==> config.mk <==
export PLATFORM = ihp-sg13g2
export DESIGN_NAME = spi_accel_target_flat
export DESIGN_NICKNAME = d
export VERILOG_FILES = /design/src/rtl/spi_accel_pkg.sv /design/src/rtl/spi_accel_target_if.sv /design/src/rtl/spi_pin_sync.sv /design/src/rtl/spi_accel_target.sv /design/src/flat_wrapper.sv
export SDC_FILE = /design/constraint.sdc
export NUM_CORES = 1
export LEC_CHECK = 0
export BUFFER_PORTS_ARGS = -buffer_cell sg13g2_buf_2
export CAP_MARGIN = 20
export CELL_PAD_IN_SITES_DETAIL_PLACEMENT = 1
export CELL_PAD_IN_SITES_GLOBAL_PLACEMENT = 1
export CORE_ASPECT_RATIO = 1.5
export CORE_MARGIN = 20
export CORE_UTILIZATION = 50
export CTS_CLUSTER_DIAMETER = 100
export DETAILED_ROUTE_END_ITERATION = 8
export PLACE_DENSITY = 0.8
export SLEW_MARGIN = 20
export SYNTH_ARGS = -nofsm -noshare
export SYNTH_HDL_FRONTEND = slang
export SYNTH_SLANG_ARGS = --single-unit
==> constraint.sdc <==
create_clock -name clk -period 30.8 [get_ports clk]
set_input_delay 0 -clock clk [delete_from_list [all_inputs] [get_ports clk]]
set_output_delay 0 -clock clk [all_outputs]
set_load 0.02 [all_outputs]
==> src/rtl/spi_accel_pkg.sv <==
// rtl/spi_accel_pkg.sv - register map, command bit positions, FSM states and reset values
package spi_accel_pkg;

  localparam logic [5:0] ADDR_DEVID      = 6'h00;
  localparam logic [5:0] ADDR_BW_RATE    = 6'h2C;
  localparam logic [5:0] ADDR_INT_ENABLE = 6'h2E;
  localparam logic [5:0] ADDR_INT_MAP    = 6'h2F;
  localparam logic [5:0] ADDR_INT_SOURCE = 6'h30;
  localparam logic [5:0] ADDR_DATAX0     = 6'h32;
  localparam logic [5:0] ADDR_DATAX1     = 6'h33;
  localparam logic [5:0] ADDR_DATAY0     = 6'h34;
  localparam logic [5:0] ADDR_DATAY1     = 6'h35;
  localparam logic [5:0] ADDR_DATAZ0     = 6'h36;
  localparam logic [5:0] ADDR_DATAZ1     = 6'h37;

  localparam int CMD_RW_BIT     = 7;
  localparam int CMD_MB_BIT     = 6;
  localparam int DATA_READY_BIT = 7;

  localparam logic [7:0] RST_BW_RATE    = 8'h0A;
  localparam logic [7:0] RST_INT_SOURCE = 8'h02;

  typedef enum logic [1:0] {
    ST_IDLE,
    ST_CMD,
    ST_DATA
  } spi_state_e;

  function automatic logic is_read_only(input logic [5:0] a);
    return (a == ADDR_DEVID) || (a == ADDR_INT_SOURCE) ||
           ((a >= ADDR_DATAX0) && (a <= ADDR_DATAZ1));
  endfunction

endpackage

==> src/rtl/spi_accel_target_if.sv <==
// rtl/spi_accel_target_if.sv - SPI pins, sample input and register-write/interrupt outputs
interface spi_accel_target_if;
  logic        SPI_CLK;
  logic        SPI_CSN;
  logic        SPI_SDI;
  logic        SPI_SDO;
  logic        sample_valid;
  logic [15:0] sample_x;
  logic [15:0] sample_y;
  logic        reg_wr_valid;
  logic [5:0]  reg_wr_addr;
  logic [7:0]  reg_wr_data;
  logic [1:0]  interrupt;

  modport slave (
    input  SPI_CLK, SPI_CSN, SPI_SDI, sample_valid, sample_x, sample_y,
    output SPI_SDO, reg_wr_valid, reg_wr_addr, reg_wr_data, interrupt
  );

  modport master (
    output SPI_CLK, SPI_CSN, SPI_SDI, sample_valid, sample_x, sample_y,
    input  SPI_SDO, reg_wr_valid, reg_wr_addr, reg_wr_data, interrupt
  );
endinterface

==> src/rtl/spi_pin_sync.sv <==
// rtl/spi_pin_sync.sv - multi-stage synchronizers for SPI pins with SCLK/CSN edge pulses
module spi_pin_sync #(
  parameter int SYNC_STAGES = 2
) (
  input  logic clk,
  input  logic rst,
  input  logic i_sclk,
  input  logic i_csn,
  input  logic i_sdi,
  output logic o_sdi,
  output logic o_sclk_rise,
  output logic o_sclk_fall,
  output logic o_csn_rise,
  output logic o_csn_fall
);

  logic [SYNC_STAGES-1:0] r_sclk_sync;
  logic [SYNC_STAGES-1:0] r_csn_sync;
  logic [SYNC_STAGES-1:0] r_sdi_sync;
  logic                   r_sclk_prev;
  logic                   r_csn_prev;

  // CSN chain resets low so a CSN held low across reset release cannot fake a falling edge
  always_ff @(posedge clk or posedge rst) begin
    if (rst) begin
      r_sclk_sync <= '1;
      r_csn_sync  <= '0;
      r_sdi_sync  <= '0;
      r_sclk_prev <= 1'b1;
      r_csn_prev  <= 1'b0;
    end else begin
      r_sclk_sync <= (r_sclk_sync << 1) | SYNC_STAGES'(i_sclk);
      r_csn_sync  <= (r_csn_sync << 1) | SYNC_STAGES'(i_csn);
      r_sdi_sync  <= (r_sdi_sync << 1) | SYNC_STAGES'(i_sdi);
      r_sclk_prev <= r_sclk_sync[SYNC_STAGES-1];
      r_csn_prev  <= r_csn_sync[SYNC_STAGES-1];
    end
  end

  assign o_sdi       = r_sdi_sync[SYNC_STAGES-1];
  assign o_sclk_rise =  r_sclk_sync[SYNC_STAGES-1] & ~r_sclk_prev;
  assign o_sclk_fall = ~r_sclk_sync[SYNC_STAGES-1] &  r_sclk_prev;
  assign o_csn_rise  =  r_csn_sync[SYNC_STAGES-1]  & ~r_csn_prev;
  assign o_csn_fall  = ~r_csn_sync[SYNC_STAGES-1]  &  r_csn_prev;

endmodule

==> src/rtl/spi_accel_target.sv <==
// rtl/spi_accel_target.sv - SPI mode-3 accelerometer register target with tear-free sample commit
// Define SPI_ACCEL_TARGET_MULTIBYTE_EN to honour the MB command bit (address auto-increment).
module spi_accel_target
  import spi_accel_pkg::*;
#(
  parameter int         SYNC_STAGES = 2,
  parameter logic [7:0] DEVID       = 8'hE5
) (
  input logic                clk,
  input logic                reset,
  spi_accel_target_if.slave  bus
);

  logic w_sdi, w_sclk_rise, w_sclk_fall, w_csn_rise, w_csn_fall;

  spi_pin_sync #(.SYNC_STAGES(SYNC_STAGES)) u_sync (
    .clk         (clk),
    .rst         (reset),
    .i_sclk      (bus.SPI_CLK),
    .i_csn       (bus.SPI_CSN),
    .i_sdi       (bus.SPI_SDI),
    .o_sdi       (w_sdi),
    .o_sclk_rise (w_sclk_rise),
    .o_sclk_fall (w_sclk_fall),
    .o_csn_rise  (w_csn_rise),
    .o_csn_fall  (w_csn_fall)
  );

  spi_state_e  r_state, w_state_next;
  logic [2:0]  r_bit_cnt;
  logic [6:0]  r_rx_shift;
  logic [7:0]  r_tx_shift;
  logic        r_sdo, r_rw, r_mb, r_byte_en;
  logic [5:0]  r_addr;
  logic [7:0]  r_regs [64];
  logic [7:0]  r_int_source;
  logic [15:0] r_pend_x, r_pend_y, r_data_x, r_data_y;
  logic        r_pend_valid;
  logic        r_wr_valid;
  logic [5:0]  r_wr_addr;
  logic [7:0]  r_wr_data;
  logic [1:0]  r_irq;

  logic [7:0]  w_rx_byte, w_rd_data;
  logic [5:0]  w_next_addr;
  logic        w_byte_done, w_cmd_done, w_data_done, w_commit, w_src_clr, w_mb_en;
  logic [7:0]  w_int_active;

`ifdef SPI_ACCEL_TARGET_MULTIBYTE_EN
  assign w_mb_en = r_mb;
`else
  assign w_mb_en = 1'b0;
`endif

  assign w_rx_byte   = {r_rx_shift, w_sdi};
  assign w_byte_done = w_sclk_rise && !w_csn_rise && (r_bit_cnt == 3'd7) && (r_state != ST_IDLE);
  assign w_cmd_done  = w_byte_done && (r_state == ST_CMD);
  assign w_data_done = w_byte_done && (r_state == ST_DATA) && r_byte_en;
  assign w_next_addr = w_cmd_done ? w_rx_byte[5:0] : r_addr + 6'd1;
  assign w_commit    = (r_state == ST_IDLE) && r_pend_valid;
  assign w_src_clr   = w_data_done && r_rw && (r_addr == ADDR_INT_SOURCE);

  always_comb begin
    w_rd_data = r_regs[w_next_addr];
    case (w_next_addr)
      ADDR_DEVID:              w_rd_data = DEVID;
      ADDR_INT_SOURCE:         w_rd_data = r_int_source;
      ADDR_DATAX0:             w_rd_data = r_data_x[7:0];
      ADDR_DATAX1:             w_rd_data = r_data_x[15:8];
      ADDR_DATAY0:             w_rd_data = r_data_y[7:0];
      ADDR_DATAY1:             w_rd_data = r_data_y[15:8];
      ADDR_DATAZ0, ADDR_DATAZ1: w_rd_data = 8'h00;
      default:                 ;
    endcase
  end

  always_ff @(posedge clk or posedge reset) begin
    if (reset) r_state <= ST_IDLE;
    else       r_state <= w_state_next;
  end

  always_comb begin
    w_state_next = r_state;
    case (r_state)
      ST_IDLE: if (w_csn_fall) w_state_next = ST_CMD;
      ST_CMD:  if (w_cmd_done) w_state_next = ST_DATA;
      ST_DATA: ;
      default: w_state_next = ST_IDLE;
    endcase
    if (w_csn_rise) w_state_next = ST_IDLE;
  end

  always_ff @(posedge clk or posedge reset) begin
    if (reset) begin
      r_bit_cnt  <= '0;
      r_rx_shift <= '0;
      r_tx_shift <= '0;
      r_sdo      <= 1'b0;
      r_rw       <= 1'b0;
      r_mb       <= 1'b0;
      r_byte_en  <= 1'b0;
      r_addr     <= '0;
      r_wr_valid <= 1'b0;
      r_wr_addr  <= '0;
      r_wr_data  <= '0;
      for (int i = 0; i < 64; i++) r_regs[i] <= 8'h00;
      r_regs[ADDR_BW_RATE] <= RST_BW_RATE;
    end else begin
      r_wr_valid <= 1'b0;
      if (w_csn_rise || r_state == ST_IDLE) begin
        r_bit_cnt  <= '0;
        r_sdo      <= 1'b0;
        r_tx_shift <= '0;
        r_byte_en  <= 1'b0;
      end else begin
        if (w_sclk_rise) begin
          r_bit_cnt  <= r_bit_cnt + 3'd1;
          r_rx_shift <= w_rx_byte[6:0];
        end
        if (w_sclk_fall && r_state == ST_DATA) begin
          r_sdo      <= r_tx_shift[7];
          r_tx_shift <= {r_tx_shift[6:0], 1'b0};
        end
        if (w_cmd_done) begin
          r_rw       <= w_rx_byte[CMD_RW_BIT];
          r_mb       <= w_rx_byte[CMD_MB_BIT];
          r_addr     <= w_next_addr;
          r_byte_en  <= 1'b1;
          r_tx_shift <= w_rx_byte[CMD_RW_BIT] ? w_rd_data : 8'h00;
        end
        if (w_data_done) begin
          if (!r_rw && !is_read_only(r_addr)) begin
            r_regs[r_addr] <= w_rx_byte;
            r_wr_valid     <= 1'b1;
            r_wr_addr      <= r_addr;
            r_wr_data      <= w_rx_byte;
          end
          r_byte_en  <= w_mb_en;
          r_addr     <= w_next_addr;
          r_tx_shift <= (w_mb_en && r_rw) ? w_rd_data : 8'h00;
        end
      end
    end
  end

  assign w_int_active = r_int_source & r_regs[ADDR_INT_ENABLE];

  // Samples land in the data registers only between frames; DATA_READY set beats a same-cycle clear
  always_ff @(posedge clk or posedge reset) begin
    if (reset) begin
      r_pend_x     <= '0;
      r_pend_y     <= '0;
      r_pend_valid <= 1'b0;
      r_data_x     <= '0;
      r_data_y     <= '0;
      r_int_source <= RST_INT_SOURCE;
      r_irq        <= 2'b00;
    end else begin
      if (bus.sample_valid) begin
        r_pend_x     <= bus.sample_x;
        r_pend_y     <= bus.sample_y;
        r_pend_valid <= 1'b1;
      end else if (w_commit) begin
        r_pend_valid <= 1'b0;
      end
      if (w_commit) begin
        r_data_x <= r_pend_x;
        r_data_y <= r_pend_y;
      end
      if (w_src_clr) r_int_source[DATA_READY_BIT] <= 1'b0;
      if (w_commit)  r_int_source[DATA_READY_BIT] <= 1'b1;
      r_irq[0] <= |(w_int_active & ~r_regs[ADDR_INT_MAP]);
      r_irq[1] <= |(w_int_active &  r_regs[ADDR_INT_MAP]);
    end
  end

  assign bus.SPI_SDO      = r_sdo;
  assign bus.reg_wr_valid = r_wr_valid;
  assign bus.reg_wr_addr  = r_wr_addr;
  assign bus.reg_wr_data  = r_wr_data;
  assign bus.interrupt    = r_irq;

endmodule

==> src/flat_wrapper.sv <==
// flat-port wrapper written by rule: the top's interface ports become plain ports
module spi_accel_target_flat import spi_accel_pkg::*;
#(
  parameter int         SYNC_STAGES = 2,
  parameter logic [7:0] DEVID       = 8'hE5
)
  (clk, reset, bus_SPI_CLK, bus_SPI_CSN, bus_SPI_SDI, bus_sample_valid, bus_sample_x, bus_sample_y, bus_SPI_SDO, bus_reg_wr_valid, bus_reg_wr_addr, bus_reg_wr_data, bus_interrupt);
  spi_accel_target_if bus_i ();
  input logic clk;
  input logic reset;
  input wire logic [$bits(bus_i.SPI_CLK)-1:0] bus_SPI_CLK;
  input wire logic [$bits(bus_i.SPI_CSN)-1:0] bus_SPI_CSN;
  input wire logic [$bits(bus_i.SPI_SDI)-1:0] bus_SPI_SDI;
  input wire logic [$bits(bus_i.sample_valid)-1:0] bus_sample_valid;
  input wire logic [$bits(bus_i.sample_x)-1:0] bus_sample_x;
  input wire logic [$bits(bus_i.sample_y)-1:0] bus_sample_y;
  output wire logic [$bits(bus_i.SPI_SDO)-1:0] bus_SPI_SDO;
  output wire logic [$bits(bus_i.reg_wr_valid)-1:0] bus_reg_wr_valid;
  output wire logic [$bits(bus_i.reg_wr_addr)-1:0] bus_reg_wr_addr;
  output wire logic [$bits(bus_i.reg_wr_data)-1:0] bus_reg_wr_data;
  output wire logic [$bits(bus_i.interrupt)-1:0] bus_interrupt;
  assign bus_i.SPI_CLK = bus_SPI_CLK;
  assign bus_i.SPI_CSN = bus_SPI_CSN;
  assign bus_i.SPI_SDI = bus_SPI_SDI;
  assign bus_i.sample_valid = bus_sample_valid;
  assign bus_i.sample_x = bus_sample_x;
  assign bus_i.sample_y = bus_sample_y;
  assign bus_SPI_SDO = bus_i.SPI_SDO;
  assign bus_reg_wr_valid = bus_i.reg_wr_valid;
  assign bus_reg_wr_addr = bus_i.reg_wr_addr;
  assign bus_reg_wr_data = bus_i.reg_wr_data;
  assign bus_interrupt = bus_i.interrupt;
  spi_accel_target #(.SYNC_STAGES(SYNC_STAGES), .DEVID(DEVID)) u_core (.clk(clk), .reset(reset), .bus(bus_i));
endmodule
After elaboration in Yosys (flattened, before gate mapping)
Index checks and enable logic that the tools add are counted.
{ "word_totals": {"inputBits": 38, "output_inout_bits": 18, "wordCells": 197, "ff_bits": 632} }
{ "classes": {"eq_ne": 14, "mux": 33, "n_addsub": 2, "magnitude_cmp": 5, "bitwise_logic": 18, "reduce_logical": 38} }
{ "op_table": {"columns": ["operator", "n"], "rows": [
  ["512-bit bitwise mux", 1],
  ["8-bit two-way mux", 8],
  ["8-bit case mux with 7 select lines", 1],
  ["8-bit binary-select mux with 6-bit select", 1],
  ["8-bit demux with 6-bit select", 1],
  ["6-bit == test (second input constant)", 8],
  ["8-bit bitwise AND", 3],
  ["6-bit two-way mux", 3],
  ["8-bit OR reduction", 2],
  ["7-bit >= comparator (second input constant)", 2],
  ["6-bit inverter with 7-bit output", 2],
  ["1-bit logical AND", 13],
  ["6-bit logical NOT", 2],
  ["1-bit two-way mux", 12],
  ["2-bit nonzero test", 6],
  ["8-bit inverter", 1],
  ["7-bit by 1-bit < comparator with 1-bit output (second input constant)", 1],
  ["6-bit by 1-bit adder with 6-bit output (second input constant)", 1],
  ["6-bit >= comparator (second input constant)", 1],
  ["6-bit <= comparator (second input constant)", 1],
  ["2-bit two-way mux", 3],
  ["3-bit two-way mux", 2],
  ["2-bit by 1-bit OR with 2-bit output", 3],
  ["2-bit case mux with 3 select lines", 1],
  ["other kinds (17)", 31]
]} }

Depth between registers and ports, before layout
Gate-level depths: netlist (run 1).
{ "depth": {"word_depth": 17, "depth_mapped": 15, "mapped_depth_nobuf": 9} }

Hierarchy
Synthesis (run 1) repeated with hierarchy kept, for this count alone.
{ "unflattened": {"cells_unflattened": 2105, "area_unflattened_um2": 49507.5} }
{ "by_module_without_submodules": {"columns": ["mod", "area_per_inst_um2", "instances", "cells_each"], "rows": [
  ["spi_accel_target", 49068.4, 1, 2091],
  ["spi_pin_sync", 439.1, 1, 14]
]} }

Worst setup path after synthesis (run 1)
No wires, ideal clock.
{ "synth_path": {"kind": "reg2reg", "start": "register u_core.u_sync.r_csn_sync[1]", "end": "register u_core.r_tx_shift[6]", "path_slack_ns": 28.997, "setup_ns": 0.138, "path_stages_with_launch": 14, "t_required_ns": 30.662, "arrival_ns": 1.665, "path_cell_list": "dfrbpq_1 -> nor2b_1 -> buf_1 -> or4_1 -> buf_8 -> nor4_1 -> buf_2 -> or2_1 -> buf_4 -> buf_4 -> a221oi_1 -> a221oi_1 -> nor4_2 -> a221oi_1"} }
{ "synth_via": {"elab_chain_cells": 16, "word_cells_on_any_way": 29, "cone_classes": "eq/ne: 7; mux: 9; bitwise: 2; reduce/logical: 11"} }
{ "synth_rtl": {"columns": ["item", "line_no", "source"], "rows": [
  ["from (decl)", "spi_pin_sync.sv:18", "logic [SYNC_STAGES-1:0] r_csn_sync;"],
  ["from (signal assigned)", "spi_pin_sync.sv:33", "r_csn_sync <= (r_csn_sync << 1) | SYNC_STAGES'(i_csn);"],
  ["1-bit bitwise AND *", "spi_pin_sync.sv:43", "assign o_csn_rise = r_csn_sync[SYNC_STAGES-1] & ~r_csn_prev;"],
  ["1-bit logical NOT", "spi_accel_target.sv:56", "assign w_byte_done = w_sclk_rise && !w_csn_rise && (r_bit_cnt == 3'd7) && (r_state != ST_IDLE);"],
  ["1-bit logical AND (3 in series)", "spi_accel_target.sv:56", null],
  ["1-bit logical AND", "spi_accel_target.sv:57", "assign w_cmd_done = w_byte_done && (r_state == ST_CMD);"],
  ["6-bit two-way mux", "spi_accel_target.sv:59", "assign w_next_addr = w_cmd_done ? w_rx_byte[5:0] : r_addr + 6'd1;"],
  ["6-bit inverter with 7-bit output (not written as such)", "spi_accel_target.sv:64", "w_rd_data = r_regs[w_next_addr];"],
  ["8-bit binary-select mux with 6-bit select", "spi_accel_target.sv:64", null],
  ["8-bit two-way mux (not written as such) (2 in series)", "spi_accel_target.sv:64", null],
  ["8-bit case mux with 7 select lines", "spi_accel_target.sv:65", "case (w_next_addr)"],
  ["8-bit two-way mux", "spi_accel_target.sv:129", "r_tx_shift <= w_rx_byte[CMD_RW_BIT] ? w_rd_data : 8'h00;"],
  ["8-bit two-way mux", "spi_accel_target.sv:124", "if (w_cmd_done) begin"],
  ["8-bit two-way mux", "spi_accel_target.sv:131", "if (w_data_done) begin"],
  ["8-bit two-way mux", "spi_accel_target.sv:110", "if (w_csn_rise || r_state == ST_IDLE) begin"],
  ["to (signal assigned)", "spi_accel_target.sv:122", "r_tx_shift <= {r_tx_shift[6:0], 1'b0};"],
  ["to (signal assigned)", "spi_accel_target.sv:129", null],
  ["to (signal assigned)", "spi_accel_target.sv:140", "r_tx_shift <= (w_mb_en && r_rw) ? w_rd_data : 8'h00;"],
  ["to (decl)", "spi_accel_target.sv:32", "logic [7:0] r_tx_shift;"]
]} }
Mark *: on every way between the ends. The rest lies on a longest branch, timed or not. The select of a mux whose other input is x is not followed.
A chain may end at the register's enable or synchronous reset.

Worst setup path after layout (run 1)
{ "layout_path": {"start": "register u_core.r_bit_cnt[0]", "end": "register u_core.r_tx_shift[6]"} }
{ "layout_via": {"elab_chain_cells": 14, "word_cells_on_any_way": 26, "cone_classes": "eq/ne: 8; mux: 9; bitwise: 1; reduce/logical: 8"} }
{ "layout_rtl": {"columns": ["item", "line_no", "source"], "rows": [
  ["from (decl)", "spi_accel_target.sv:30", "logic [2:0] r_bit_cnt;"],
  ["from (signal assigned)", "spi_accel_target.sv:117", "r_bit_cnt <= r_bit_cnt + 3'd1;"],
  ["3-bit == test *", "spi_accel_target.sv:56", null],
  ["1-bit logical AND * (2 in series)", "spi_accel_target.sv:56", null],
  ["1-bit logical AND", "spi_accel_target.sv:57", null],
  ["6-bit two-way mux", "spi_accel_target.sv:59", null],
  ["6-bit inverter with 7-bit output (not written as such)", "spi_accel_target.sv:64", null],
  ["8-bit binary-select mux with 6-bit select", "spi_accel_target.sv:64", null],
  ["8-bit two-way mux (not written as such) (2 in series)", "spi_accel_target.sv:64", null],
  ["8-bit case mux with 7 select lines", "spi_accel_target.sv:65", null],
  ["8-bit two-way mux", "spi_accel_target.sv:129", null],
  ["8-bit two-way mux", "spi_accel_target.sv:124", null],
  ["8-bit two-way mux", "spi_accel_target.sv:131", null],
  ["8-bit two-way mux", "spi_accel_target.sv:110", null]
]} }
Marked as above.

==> results.md, run 1 <==
- Hold Crit Start: bus_SPI_CSN
- Tmin final: 3.32 ns
- Failing checks: fanout limit
- Crit path capture type: register
- Detailed Routing Iterations Pass 1: 5
- Worst Hold Depth: 2
- First-pass GRT wire length: 181,000 um
- Syn_area_per_cell: 21.3 sq um
- RD Place Congestion: 0.561
- Rows: 101
- Final core occ: 56.2%
- Reg2reg setup slack: 27.48 ns
- Seq pwr share: 56.6%
- Number of H-tree levels: 4
- CP Capture Point: u_core.r_tx_shift[6]$_DFFE_PP0P_
- GR Util All Layers: 12.6%
- Slew Limit Fails: 0
- FF-to-FF Start: u_core.r_bit_cnt[0]$_DFFE_PP0P_
- Count of cell types in the netlist: 38
- Vias per std cell: 8.13
- YS warnings: 1
- Die Ht: 426 um
- Residual DRC count: 0
- Synth Register Bits: 568
- Endpoints failing setup: 0
- Initial Util: 50.7%
- Synthesized area: 49,700 sq um
- Die width: 297 um
- Final WL: 125,000 um
- Post-CTS sizing: 0
- Final hold violations: 0
- Buffer levels on the longest clock path: 3
- Final period utilization: 10.8%
- DP Worst Slack: 27.59 ns
- Combinational share of power: 6.0%
- N_diodes: 0
- Slew HR: 63.4%
- Postcts setup bufs: 0
- Fill count: 5,668
- Main combinational cell family by area after synthesis: multiplexers
- Synth Flop Type: dfrbpq_1
- CTS root buffer: buf_16
- Detail Route Antenna Nets: 0
- RSZ-0062 raised after global routing: no
- Status: finished with violations
- Sequential element share of the synthesized area: 56.0%
- DPL Wire Length: 91,900 um
- Area growth syn-to-layout: 10.8%
- Cell internal pwr: 1.51 mW
- Net switching power: 0.323 mW
- XOR/XNOR Fraction of Synth Area: 0.205%
- Post-route cell area: 55,100 sq um
- Switch share: 17.5%
- Vias: 20,900
- Tap Cells: 0
- Clock tree from TritonCTS: done
- Post-synthesis mux area share: 20.4%
- Ports: 56
- 1st-iter DRT viols: 1,620
- Die area: 127,000 sq um
- Nets: 2,607
- Core Footprint: 98,000 sq um
- IO buf count: 55
- Post-synthesis cell count: 2,328
- Worst skew pair latency: 0.33 ns
- Compound-Gate Fraction of Synth Area: 8.79%
- Worst slew pin tran: 0.917 ns
- Post-Route Setup TNS: 0 ns
- Pin count of the biggest net entering global routing: 17
- Simple-Gate Fraction of Synth Area: 9.06%
- WP data arrival: 3.50 ns
- Sink Count: 568
- Post-DP Area: 50,000 sq um
- Clock share of power: 37.5%
- Final WS setup: 27.48 ns
- Post-CTS Hold Buffers: 40
- Number of CTS-inserted buffers: 88
- Worst Setup Start Kind: register
- Post-Syn Nets: 2,366
- Peak supply drop: 0.927 mV
- Max-fanout violation count: 1
- Worst R2R End: u_core.r_tx_shift[6]$_DFFE_PP0P_
- Max Cap Viol: 0
- Share of cells above drive strength 1: 6.56%
- Clk slew on worst S/H paths: 0.02 ns
- Wire length per cell: 48.4 um
- Fmax: 301 MHz
- Gr ovfl total: 0
- Min-Delay Path Class: input port to register
- Initial antenna violation count: 0
- Worst setup path start: u_core.r_bit_cnt[0]$_DFFE_PP0P_
- CP Max Fanout: 8
- Final clock skew: 0.0143 ns
- Worst path required time: 30.98 ns
- Vias in the first global route: 21,200
- Cells on worst reg2reg path: 12
- Leakage dissipation: 2840 nW
- PwrDens: 33.4 nW/um^2
- Critical path type: register to register
## cells by family (layout without fill, tap and decap cells)
kind of cell	count (synthesis)	in the layout
AO/OA/AOI/OAI	411	411
multiplexers	542	542
AND/OR/NAND/NOR	494	494
XOR/XNOR	7	7
flip-flops	568	568
buffers and inverters	306	554
## flip-flops by register name, summed over array words and instances, names as in the netlist, 2 cells and up
register                   cells
u_core.bus.interrupt           2
u_core.bus.reg_wr_addr         6
u_core.bus.reg_wr_data         8
u_core.r_addr                  6
u_core.r_bit_cnt               3
u_core.r_data_x               16
u_core.r_data_y               16
u_core.r_pend_x               16
u_core.r_pend_y               16
u_core.r_regs                448
u_core.r_rx_shift              7
u_core.r_state                 2
u_core.r_tx_shift              8
u_core.u_sync.r_csn_sync       2
u_core.u_sync.r_sclk_sync      2
u_core.u_sync.r_sdi_sync       2
## worst max-delay path: stages, from the launching register on
cell and delay (ns):
dfrbpq_1 0.22, nand3_1 0.20, nor4_2 0.27, a21oi_1 0.31
nor2_1 0.41, buf_1 0.31, buf_1 0.27, buf_1 0.38
mux4_1 0.33, nand2b_1 0.06, o21ai_1 0.08, nor4_2 0.21
a221oi_1 0.12
## cell type report
type / instances / area, sq um / share of cell area, %
Inverter: 37 / 203 / 0.369
Clock buffer: 97 / 4400 / 7.99
Sequential cell: 568 / 27800 / 50.5
Multi-Input combinational cell: 1454 / 19100 / 34.7
Timing Repair Buffer: 420 / 3510 / 6.38
## stage by stage
| stage | hold slack, ns | cells | power, mW |
|---|---|---|---|
| after floorplan | 0.0322 | 2328 | 1.13 |
| after global placement | 0.0933 | 2439 | 1.15 |
| after detailed placement | 0.0959 | 2439 | 1.15 |
| after CTS | 0.0821 | 2576 | 1.83 |
| after global routing | 0.0868 | 2576 | 1.87 |
| final | 0.150 | 2576 | 1.84 |
## cell usage in the layout, fill, tap and decap left out, types with 16 or more instances in the layout
| cell type | instances |
|---|---|
| buf_1 | 325 |
| a22oi_1 | 55 |
| mux2_1 | 526 |
| nand2b_1 | 29 |
| dlygate4sd3_1 | 40 |
| buf_2 | 55 |
| nand3_1 | 68 |
| dfrbpq_1 | 568 |
| a221oi_1 | 79 |
| and3_1 | 38 |
| nand4_1 | 26 |
| a21o_1 | 29 |
| nor2_1 | 65 |
| nand2_1 | 161 |
| mux4_1 | 16 |
| o21ai_1 | 171 |
| inv_1 | 36 |
| buf_16 | 97 |
| a21oi_1 | 76 |
| and2_1 | 25 |
## worst min-delay path by stage
| stage | endpoint | slack, ns |
|---|---|---|
| after floorplan | u_core.u_sync.r_csn_sync[0]$_DFF_PP0_ | 0.03 |
| after global placement | u_core.u_sync.r_csn_sync[0]$_DFF_PP0_ | 0.09 |
| after detailed placement | u_core.u_sync.r_csn_sync[0]$_DFF_PP0_ | 0.1 |
| after CTS | u_core.u_sync.r_sclk_sync[0]$_DFF_PP1_ | 0.08 |
| after global routing | u_core.u_sync.r_csn_sync[0]$_DFF_PP0_ | 0.09 |
| final | u_core.u_sync.r_csn_sync[0]$_DFF_PP0_ | 0.15 |
## power by group through the flow
stage	clock network (mW)	registers [mW]	logic, mW
2_1_floorplan	0	1.07	0.0618
3_3_place_gp	0	1.05	0.0987
3_5_place_dp	0	1.05	0.103
4_1_cts	0.682	1.04	0.108
5_1_grt	0.710	1.04	0.118
6_report	0.689	1.04	0.110
## metal layers
layer / vias to the layer above / share of wire, % / wire, um / global-route usage, %
Metal1: 9314 / - / - / -
Metal2: 10500 / 52 / 65000 / 33.2
Metal3: 1113 / 38 / 47200 / 16.8
Metal4: 29 / 9.7 / 12100 / 2.23
Metal5: - / 0.28 / 343 / 0.0565
## cell usage after synthesis, types with 2 or more instances
cell type	number	area, sq um
dfrbpq_1	568	27800
mux2_1	526	9540
o21ai_1	171	1550
nand2_1	161	1170
buf_1	116	842
buf_2	115	1040
a221oi_1	79	1150
a21oi_1	76	689
nand3_1	68	617
nor2_1	65	472
a22oi_1	55	597
and3_1	38	483
inv_1	36	196
buf_4	30	435
a21o_1	29	368
nand2b_1	29	263
nand4_1	26	283
and2_1	25	227
mux4_1	16	610
nor4_1	14	152
nor2b_1	13	118
nand3b_1	10	127
nor3_1	8	72.6
and4_1	7	102
buf_8	7	165
or2_1	7	63.5
or4_1	7	102
nor3_2	6	98.0
xnor2_1	5	72.6
nor4_2	4	87.1
nand2_2	2	21.8
nor2_2	2	21.8
xor2_1	2	29.0
Power figures use the tool's default switching activity.
==> inputs of run 2 (changes only) <==
==> constraint.sdc (replaced) <==
create_clock -name clk -period 3.4 [get_ports clk]
set_input_delay 0 -clock clk [delete_from_list [all_inputs] [get_ports clk]]
set_output_delay 0 -clock clk [all_outputs]
set_load 0.02 [all_outputs]
==> results.md, run 2 (synthesized netlist as in run 1, its figures left out) <==
- Status: finished with violations
- Failing checks: fanout limit
- GR Util All Layers: 13.3% (+0.67 points)
- Share of cells above drive strength 1: 7.18% (+0.62 points)
- Number of H-tree levels: 4 (unchanged)
- Worst slew pin tran: 0.725 ns (-0.192 ns)
- Detail Route Antenna Nets: 0 (unchanged)
- Die Ht: 426 um (unchanged)
- First-pass GRT wire length: 190,000 um (+4.9%)
- Sink Count: 568 (unchanged)
- Final WL: 131,000 um (+5.2%)
- N_diodes: 0 (unchanged)
- Vias in the first global route: 21,700 (+2.6%)
- Worst path required time: 3.59 ns (-27.39 ns)
- Detailed Routing Iterations Pass 1: 4 (-1)
- Worst Setup Start Kind: register
- Slew Limit Fails: 0 (unchanged)
- Critical path cell sequence: nand3_1 > nor4_2 > nand3_1 > buf_1 > buf_1 > buf_1 > buf_1 > nand3_1 > a21o_1 > a221oi_1 > or4_1 > o21ai_1 > nand3_1
- Tap Cells: 0 (unchanged)
- CP Buf/Inv Count: 4 (+1)
- Initial antenna violation count: 0 (unchanged)
- Nets: 2,651 (+1.7%)
- Leakage dissipation: 2820 nW (-0.88%)
- Most frequent cells in the layout: dfrbpq_1 (568), mux2_1 (526), buf_1 (352)
- Pin count of the biggest net entering global routing: 17 (unchanged)
- Most common cell after layout, fill and taps aside: dfrbpq_1
- Initial Util: 50.7% (unchanged)
- Endpoints failing setup: 0 (unchanged)
- Die area: 127,000 sq um (unchanged)
- Metal3 WL: 49,500 um (+5.0%)
- Residual DRC count: 0 (unchanged)
- Max-fanout violation count: 1 (unchanged)
- Wire length per cell: 50.1 um (+3.4%)
- PwrDens: 301 nW/um^2 (+800%)
- Vias per std cell: 8.24 (+1.3%)
- Vias: 21,600 (+3.1%)
- Peak supply drop: 5.31 mV (+470%)
- Final hold violations: 0 (unchanged)
- Critical-path top delay cell: nand3_1
- Largest reg by FF count: u_core.r_regs
- Fmax: 322 MHz (+7.0%)
- WP data arrival: 3.29 ns (-0.21 ns)
- Die width: 297 um (unchanged)
- Ports: 56 (unchanged)
- Slew HR: 71.1% (+7.7 points)
- Worst skew pair latency: 0.34 ns (about the same)
- CTS root buffer: buf_16
- RSZ-0062 raised after global routing: no
- Wire length on Metal4: 13,600 um (+12%)
- Crit path capture type: register
- 1st-iter DRT viols: 1,680 (+3.7%)
- CP Max Fanout: 8 (unchanged)
- Max Cap Viol: 0 (unchanged)
- Critical path type: register to register
- Buffer levels on the longest clock path: 3 (unchanged)
- IO buf count: 55 (unchanged)
- Post-Route Setup TNS: 0 ns (unchanged)
- RD Place Congestion: 0.567 (+1.1%)
- Area growth syn-to-layout: 11.6%
- Min-Delay Path Class: input port to register
- Critical path's top delay family: simple AND/OR/NAND/NOR gates
- Rows: 101 (unchanged)
- Wire length on Metal2: 67,700 um (+4.1%)
- Max reg flops: 448 (unchanged)
- Core Footprint: 98,000 sq um (unchanged)
- Tmin final: 3.10 ns (-0.219 ns)
- Placed Instances: 2,483 (+1.8%)
- Clock tree from TritonCTS: done
- Final period utilization: 91.3% (+81 points)
- Post-route insts no fill: 2,620 (+1.7%)
- Gr ovfl total: 0 (unchanged)
- Final clock skew: 0.0159 ns (+0.00158 ns)
- Number of CTS-inserted buffers: 88 (unchanged)
- Clk slew on worst S/H paths: 0.03 ns (about the same)
- DPL Wire Length: 94,500 um (+2.8%)
- Crit-path max cell delay: 0.62 ns (+0.21 ns)
==> run 2: cell types whose count changed in the layout (fill, tap and decap cells not counted) <==
| cell | change |
|---|---|
| inv_1 | -1 |
| nor2_1 | -1 |
| nor2_2 | +1 |
| buf_2 | +15 |
| buf_4 | +2 |
| buf_1 | +27 |
| inv_4 | +1 |
==> run 2: through the flow <==
| stage | util [%] | instance area, sq um | worst slack [ns] | hold WS, ns | power [mW] |
|---|---|---|---|---|---|
| 6_report | 56.5 | 55400 | 0.296 | 0.126 | 16.7 |
| 5_1_grt | 56.5 | 55400 | 0.167 | 0.0506 | 17.0 |
| 4_1_cts | 56.5 | 55400 | 0.257 | 0.0555 | 16.6 |
| 3_5_place_dp | 51.4 | 50400 | 0.286 | 0.0942 | 10.4 |
| 3_3_place_gp | 51.4 | 50400 | 0.445 | 0.0923 | 10.4 |
| 2_1_floorplan | - | 49700 | 0.762 | 0.0322 | 10.0 |
==> run 2: final cells by class <==
type                       count  area, sq um
timing repair buffer         464         3870
sequential                   568        27800
fill                        5666        42600
multi-input combinational   1454        19100
inverter                      37          209
clock buffer                  97         4400
==> run 2: final timing paths <==
| kind | from | end | slack (ns) | depth (start not counted) |
|---|---|---|---|---|
| worst max-delay path | u_core.r_bit_cnt[0]$_DFFE_PP0P_ | u_core.r_tx_shift[4]$_DFFE_PP0P_ | 0.30 | 13 |
| worst min-delay path | bus_SPI_SDI | u_core.u_sync.r_sdi_sync[0]$_DFF_PP0_ | 0.13 | 2 |
| worst max register to register | u_core.r_bit_cnt[0]$_DFFE_PP0P_ | u_core.r_tx_shift[4]$_DFFE_PP0P_ | 0.30 | 13 |
| worst min register to register | u_core.u_sync.r_sdi_sync[0]$_DFF_PP0_ | u_core.u_sync.r_sdi_sync[1]$_DFF_PP0_ | 0.20 | 0 |
| max in group asynchronous | reset | u_core.r_regs[131]$_DFFE_PP0P_ | 1.87 | 8 |
| min in group asynchronous | reset | u_core.r_regs[329]$_DFFE_PP0P_ | 0.27 | 3 |
==> run 2: what timing repair did <==
action,CTS,global route
hold buffers,40,0
setup buffers,0,0
setup endpoints to repair,0,1
endpoints found under the hold margin,39,0
resized for setup,0,1
==> run 2: routing by layer <==
metal / vias to the layer above / GRT usage [%] / share of wire (%)
Metal5: - / 0.0323 / 0.25
Metal4: 35 / 2.53 / 10
Metal3: 1283 / 17.5 / 38
Metal2: 10900 / 35.0 / 52
Metal1: 9395 / - / -
==> run 2: report_power, final <==
group	internal (mW)	switching [mW]
clock network	4.14	2.12
logic	0.284	0.724
registers	9.30	0.138
total	13.7	2.99
==> inputs of run 3 (changes only) <==
--- a/config.mk
+++ b/config.mk
@@ -6,10 +6,9 @@
 export NUM_CORES = 1
 export LEC_CHECK = 0
 export BUFFER_PORTS_ARGS = -buffer_cell sg13g2_buf_2
-export CAP_MARGIN = 20
+export CAP_MARGIN = 10
 export CELL_PAD_IN_SITES_DETAIL_PLACEMENT = 1
 export CELL_PAD_IN_SITES_GLOBAL_PLACEMENT = 1
-export CORE_ASPECT_RATIO = 1.5
 export CORE_MARGIN = 20
 export CORE_UTILIZATION = 50
 export CTS_CLUSTER_DIAMETER = 100
==> results.md, run 3 (synthesized netlist as in run 1, its figures left out) <==
- Status: finished with violations
- Failing checks: fanout limit
- Detailed Routing Iterations Pass 1: 5 (+1)
- DPL Wire Length: 92,400 um (-2.2%)
- Gr ovfl total: 0 (unchanged)
- Worst path required time: 3.60 ns (about the same)
- 1st-iter DRT viols: 1,941 (+16%)
- Wire length per cell: 48.9 um (-2.3%)
- RSZ-0062 raised after global routing: no
- Vias: 20,800 (-3.7%)
- Postcts setup bufs: 0 (unchanged)
- FF-to-FF Start: u_core.r_state[0]$_DFFE_PP0P_
- Residual DRC count: 0 (unchanged)
- Worst R2R End: u_core.r_tx_shift[0]$_DFFE_PP0P_
- Worst slew pin tran: 0.737 ns (+0.0118 ns)
- Max-fanout violation count: 1 (unchanged)
- Top sig layer: Metal5
- Post-Route Setup TNS: 0 ns (unchanged)
- Critical-path top delay cell: nand4_1
- First-pass GRT wire length: 184,000 um (-2.8%)
- Area growth syn-to-layout: 11.6% (about the same)
- Final hold violations: 0 (unchanged)
- IO buf count: 55 (unchanged)
- Clk slew on worst S/H paths: 0.03 ns (about the same)
- Max Cap Viol: 0 (unchanged)
- Tap Cells: 0 (unchanged)
- Worst Setup Start Kind: register
- Cells on worst reg2reg path: 12 (-1)
- Number of CTS-inserted buffers: 90 (+2.3%)
- Sink Count: 568 (unchanged)
- Vias per std cell: 7.96 (-3.4%)
- Wire length on Metal2: 63,600 um (-6.1%)
- GR Util All Layers: 12.9% (-0.38 points)
- Critical path's top delay family: compound AO/OA/AOI/OAI gates
- CP Max Fanout: 8 (unchanged)
- Min-Delay Path Class: input port to async pin
- Critical path type: register to register
- Crit-path max cell delay: 0.46 ns (-0.16 ns)
- Leakage dissipation: 2780 nW (-1.1%)
- Endpoints failing setup: 0 (unchanged)
- Fill count: 5,622 (-0.78%)
- Detail Route Antenna Nets: 0 (unchanged)
- Slew Limit Fails: 0 (unchanged)
- Most common cell after layout, fill and taps aside: dfrbpq_1
- PwrDens: 303 nW/um^2 (+0.58%)
- Final WL: 128,000 um (-2.6%)
- CTS root buffer: buf_16
- Wire length on Metal4: 7510 um (-45%)
- Nets: 2,641 (-0.38%)
- Ports: 56 (unchanged)
- Peak supply drop: 8.35 mV (+57%)
- Fmax: 316 MHz (-1.8%)
- Largest reg by FF count: u_core.r_regs
- WP data arrival: 3.36 ns (+0.07 ns)
- Die width: 355 um (+19%)
- Max reg flops: 448 (unchanged)
- Final clock skew: 0.0128 ns (-0.00301 ns)
- Final period utilization: 93.0% (+1.7 points)
- Die Ht: 355 um (-17%)
- Critical path cell sequence: nor2_1 > nor4_2 > buf_1 > buf_1 > buf_1 > a21oi_1 > o21ai_1 > a21o_1 > nand4_1 > a22oi_1 > a21o_1 > a22oi_1
- Vias in the first global route: 21,400 (-1.6%)
- Initial antenna violation count: 1 (+1)
- Worst path depth: 12 (-1)
- Share of cells above drive strength 1: 7.20% (+0.022 points)
- Core Footprint: 97,600 sq um (-0.45%)
- Clock tree from TritonCTS: done
- Number of H-tree levels: 4 (unchanged)
- Metal3 WL: 55,900 um (+13%)
- Slew HR: 70.6% (-0.47 points)
- Initial Util: 50.9% (+0.23 points)
- Die area: 126,000 sq um (-0.41%)
- Most frequent cells in the layout: dfrbpq_1 (568), mux2_1 (526), buf_1 (342)
- RD Place Congestion: 0.547 (-3.6%)
- Crit path capture type: register
- Total Power: 16.8 mW (+0.63%)
- Buffer levels on the longest clock path: 3 (unchanged)
- N_diodes: 0 (unchanged)
- CP Buf/Inv Count: 3 (-1)
- Pin count of the biggest net entering global routing: 17 (unchanged)
- Rows: 82 (-19%)
- Worst skew pair latency: 0.34 ns (about the same)
- Tmin final: 3.16 ns (+0.0577 ns)
- Reg2reg setup slack: 0.24 ns (-0.06 ns)
- CP most frequent cell: buf_1
run 3: worst register-to-register path: stages, from the launching register on:
cell,delay (ns)
dfrbpq_1,0.24
nor2_1,0.13
nor4_2,0.35
buf_1,0.24
buf_1,0.20
buf_1,0.16
a21oi_1,0.38
o21ai_1,0.18
a21o_1,0.17
nand4_1,0.46
a22oi_1,0.29
a21o_1,0.15
a22oi_1,0.06
run 3: worst max path at each step:
stage,start,to,slack [ns]
after floorplan,reset,u_core.bus.SPI_SDO$_DFFE_PP0P_,0.76
after global placement,u_core.r_bit_cnt[0]$_DFFE_PP0P_,u_core.r_tx_shift[0]$_DFFE_PP0P_,0.51
after detailed placement,u_core.r_bit_cnt[0]$_DFFE_PP0P_,u_core.r_tx_shift[2]$_DFFE_PP0P_,0.40
after CTS,u_core.r_state[0]$_DFFE_PP0P_,u_core.r_tx_shift[0]$_DFFE_PP0P_,0.36
after global routing,u_core.r_state[0]$_DFFE_PP0P_,u_core.r_tx_shift[7]$_DFFE_PP0P_,0.14
final,u_core.r_state[0]$_DFFE_PP0P_,u_core.r_tx_shift[0]$_DFFE_PP0P_,0.24
run 3: stage by stage:
stage / cell area (sq um) / setup slack [ns] / instances / hold WS (ns) / utilization [%]
after floorplan: 49700 / 0.762 / 2328 / 0.0322 / -
after global placement: 50300 / 0.506 / 2471 / 0.0919 / 51.5
after detailed placement: 50300 / 0.403 / 2471 / 0.0914 / 51.5
after CTS: 55500 / 0.361 / 2612 / 0.00679 / 56.8
after global routing: 55500 / 0.140 / 2612 / 0.0416 / 56.8
final: 55500 / 0.238 / 2612 / 0.0753 / 56.8
run 3: power by group:
| group | internal [mW] | switching, mW | total [mW] |
|---|---|---|---|
| Sequential | 9.30 | 0.153 | 9.45 |
| Combinational | 0.277 | 0.690 | 0.967 |
| Clock | 4.23 | 2.16 | 6.40 |
run 3: what timing repair did:
item | CTS | global route
hold buffers | 40 | 0
gates resized for setup | 0 | 0
endpoints found under the hold margin | 35 | 0
run 3: cell type report:
cell class / instances / area, sq um / share of cell area (%)
multi-input combinational: 1454 / 19100 / 34.5
clock inverter: 2 / 16.3 / 0.0294
timing repair buffer: 452 / 3800 / 6.84
clock buffer: 99 / 4490 / 8.10
inverter: 37 / 209 / 0.376
sequential: 568 / 27800 / 50.2
run 3: routing by layer:
metal | GRT usage (%) | vias up
Metal5 | 0.142 | -
Metal1 | - | 9380
Metal2 | 31.3 | 10400
Metal4 | 0.805 | 63
Metal3 | 20.4 | 903
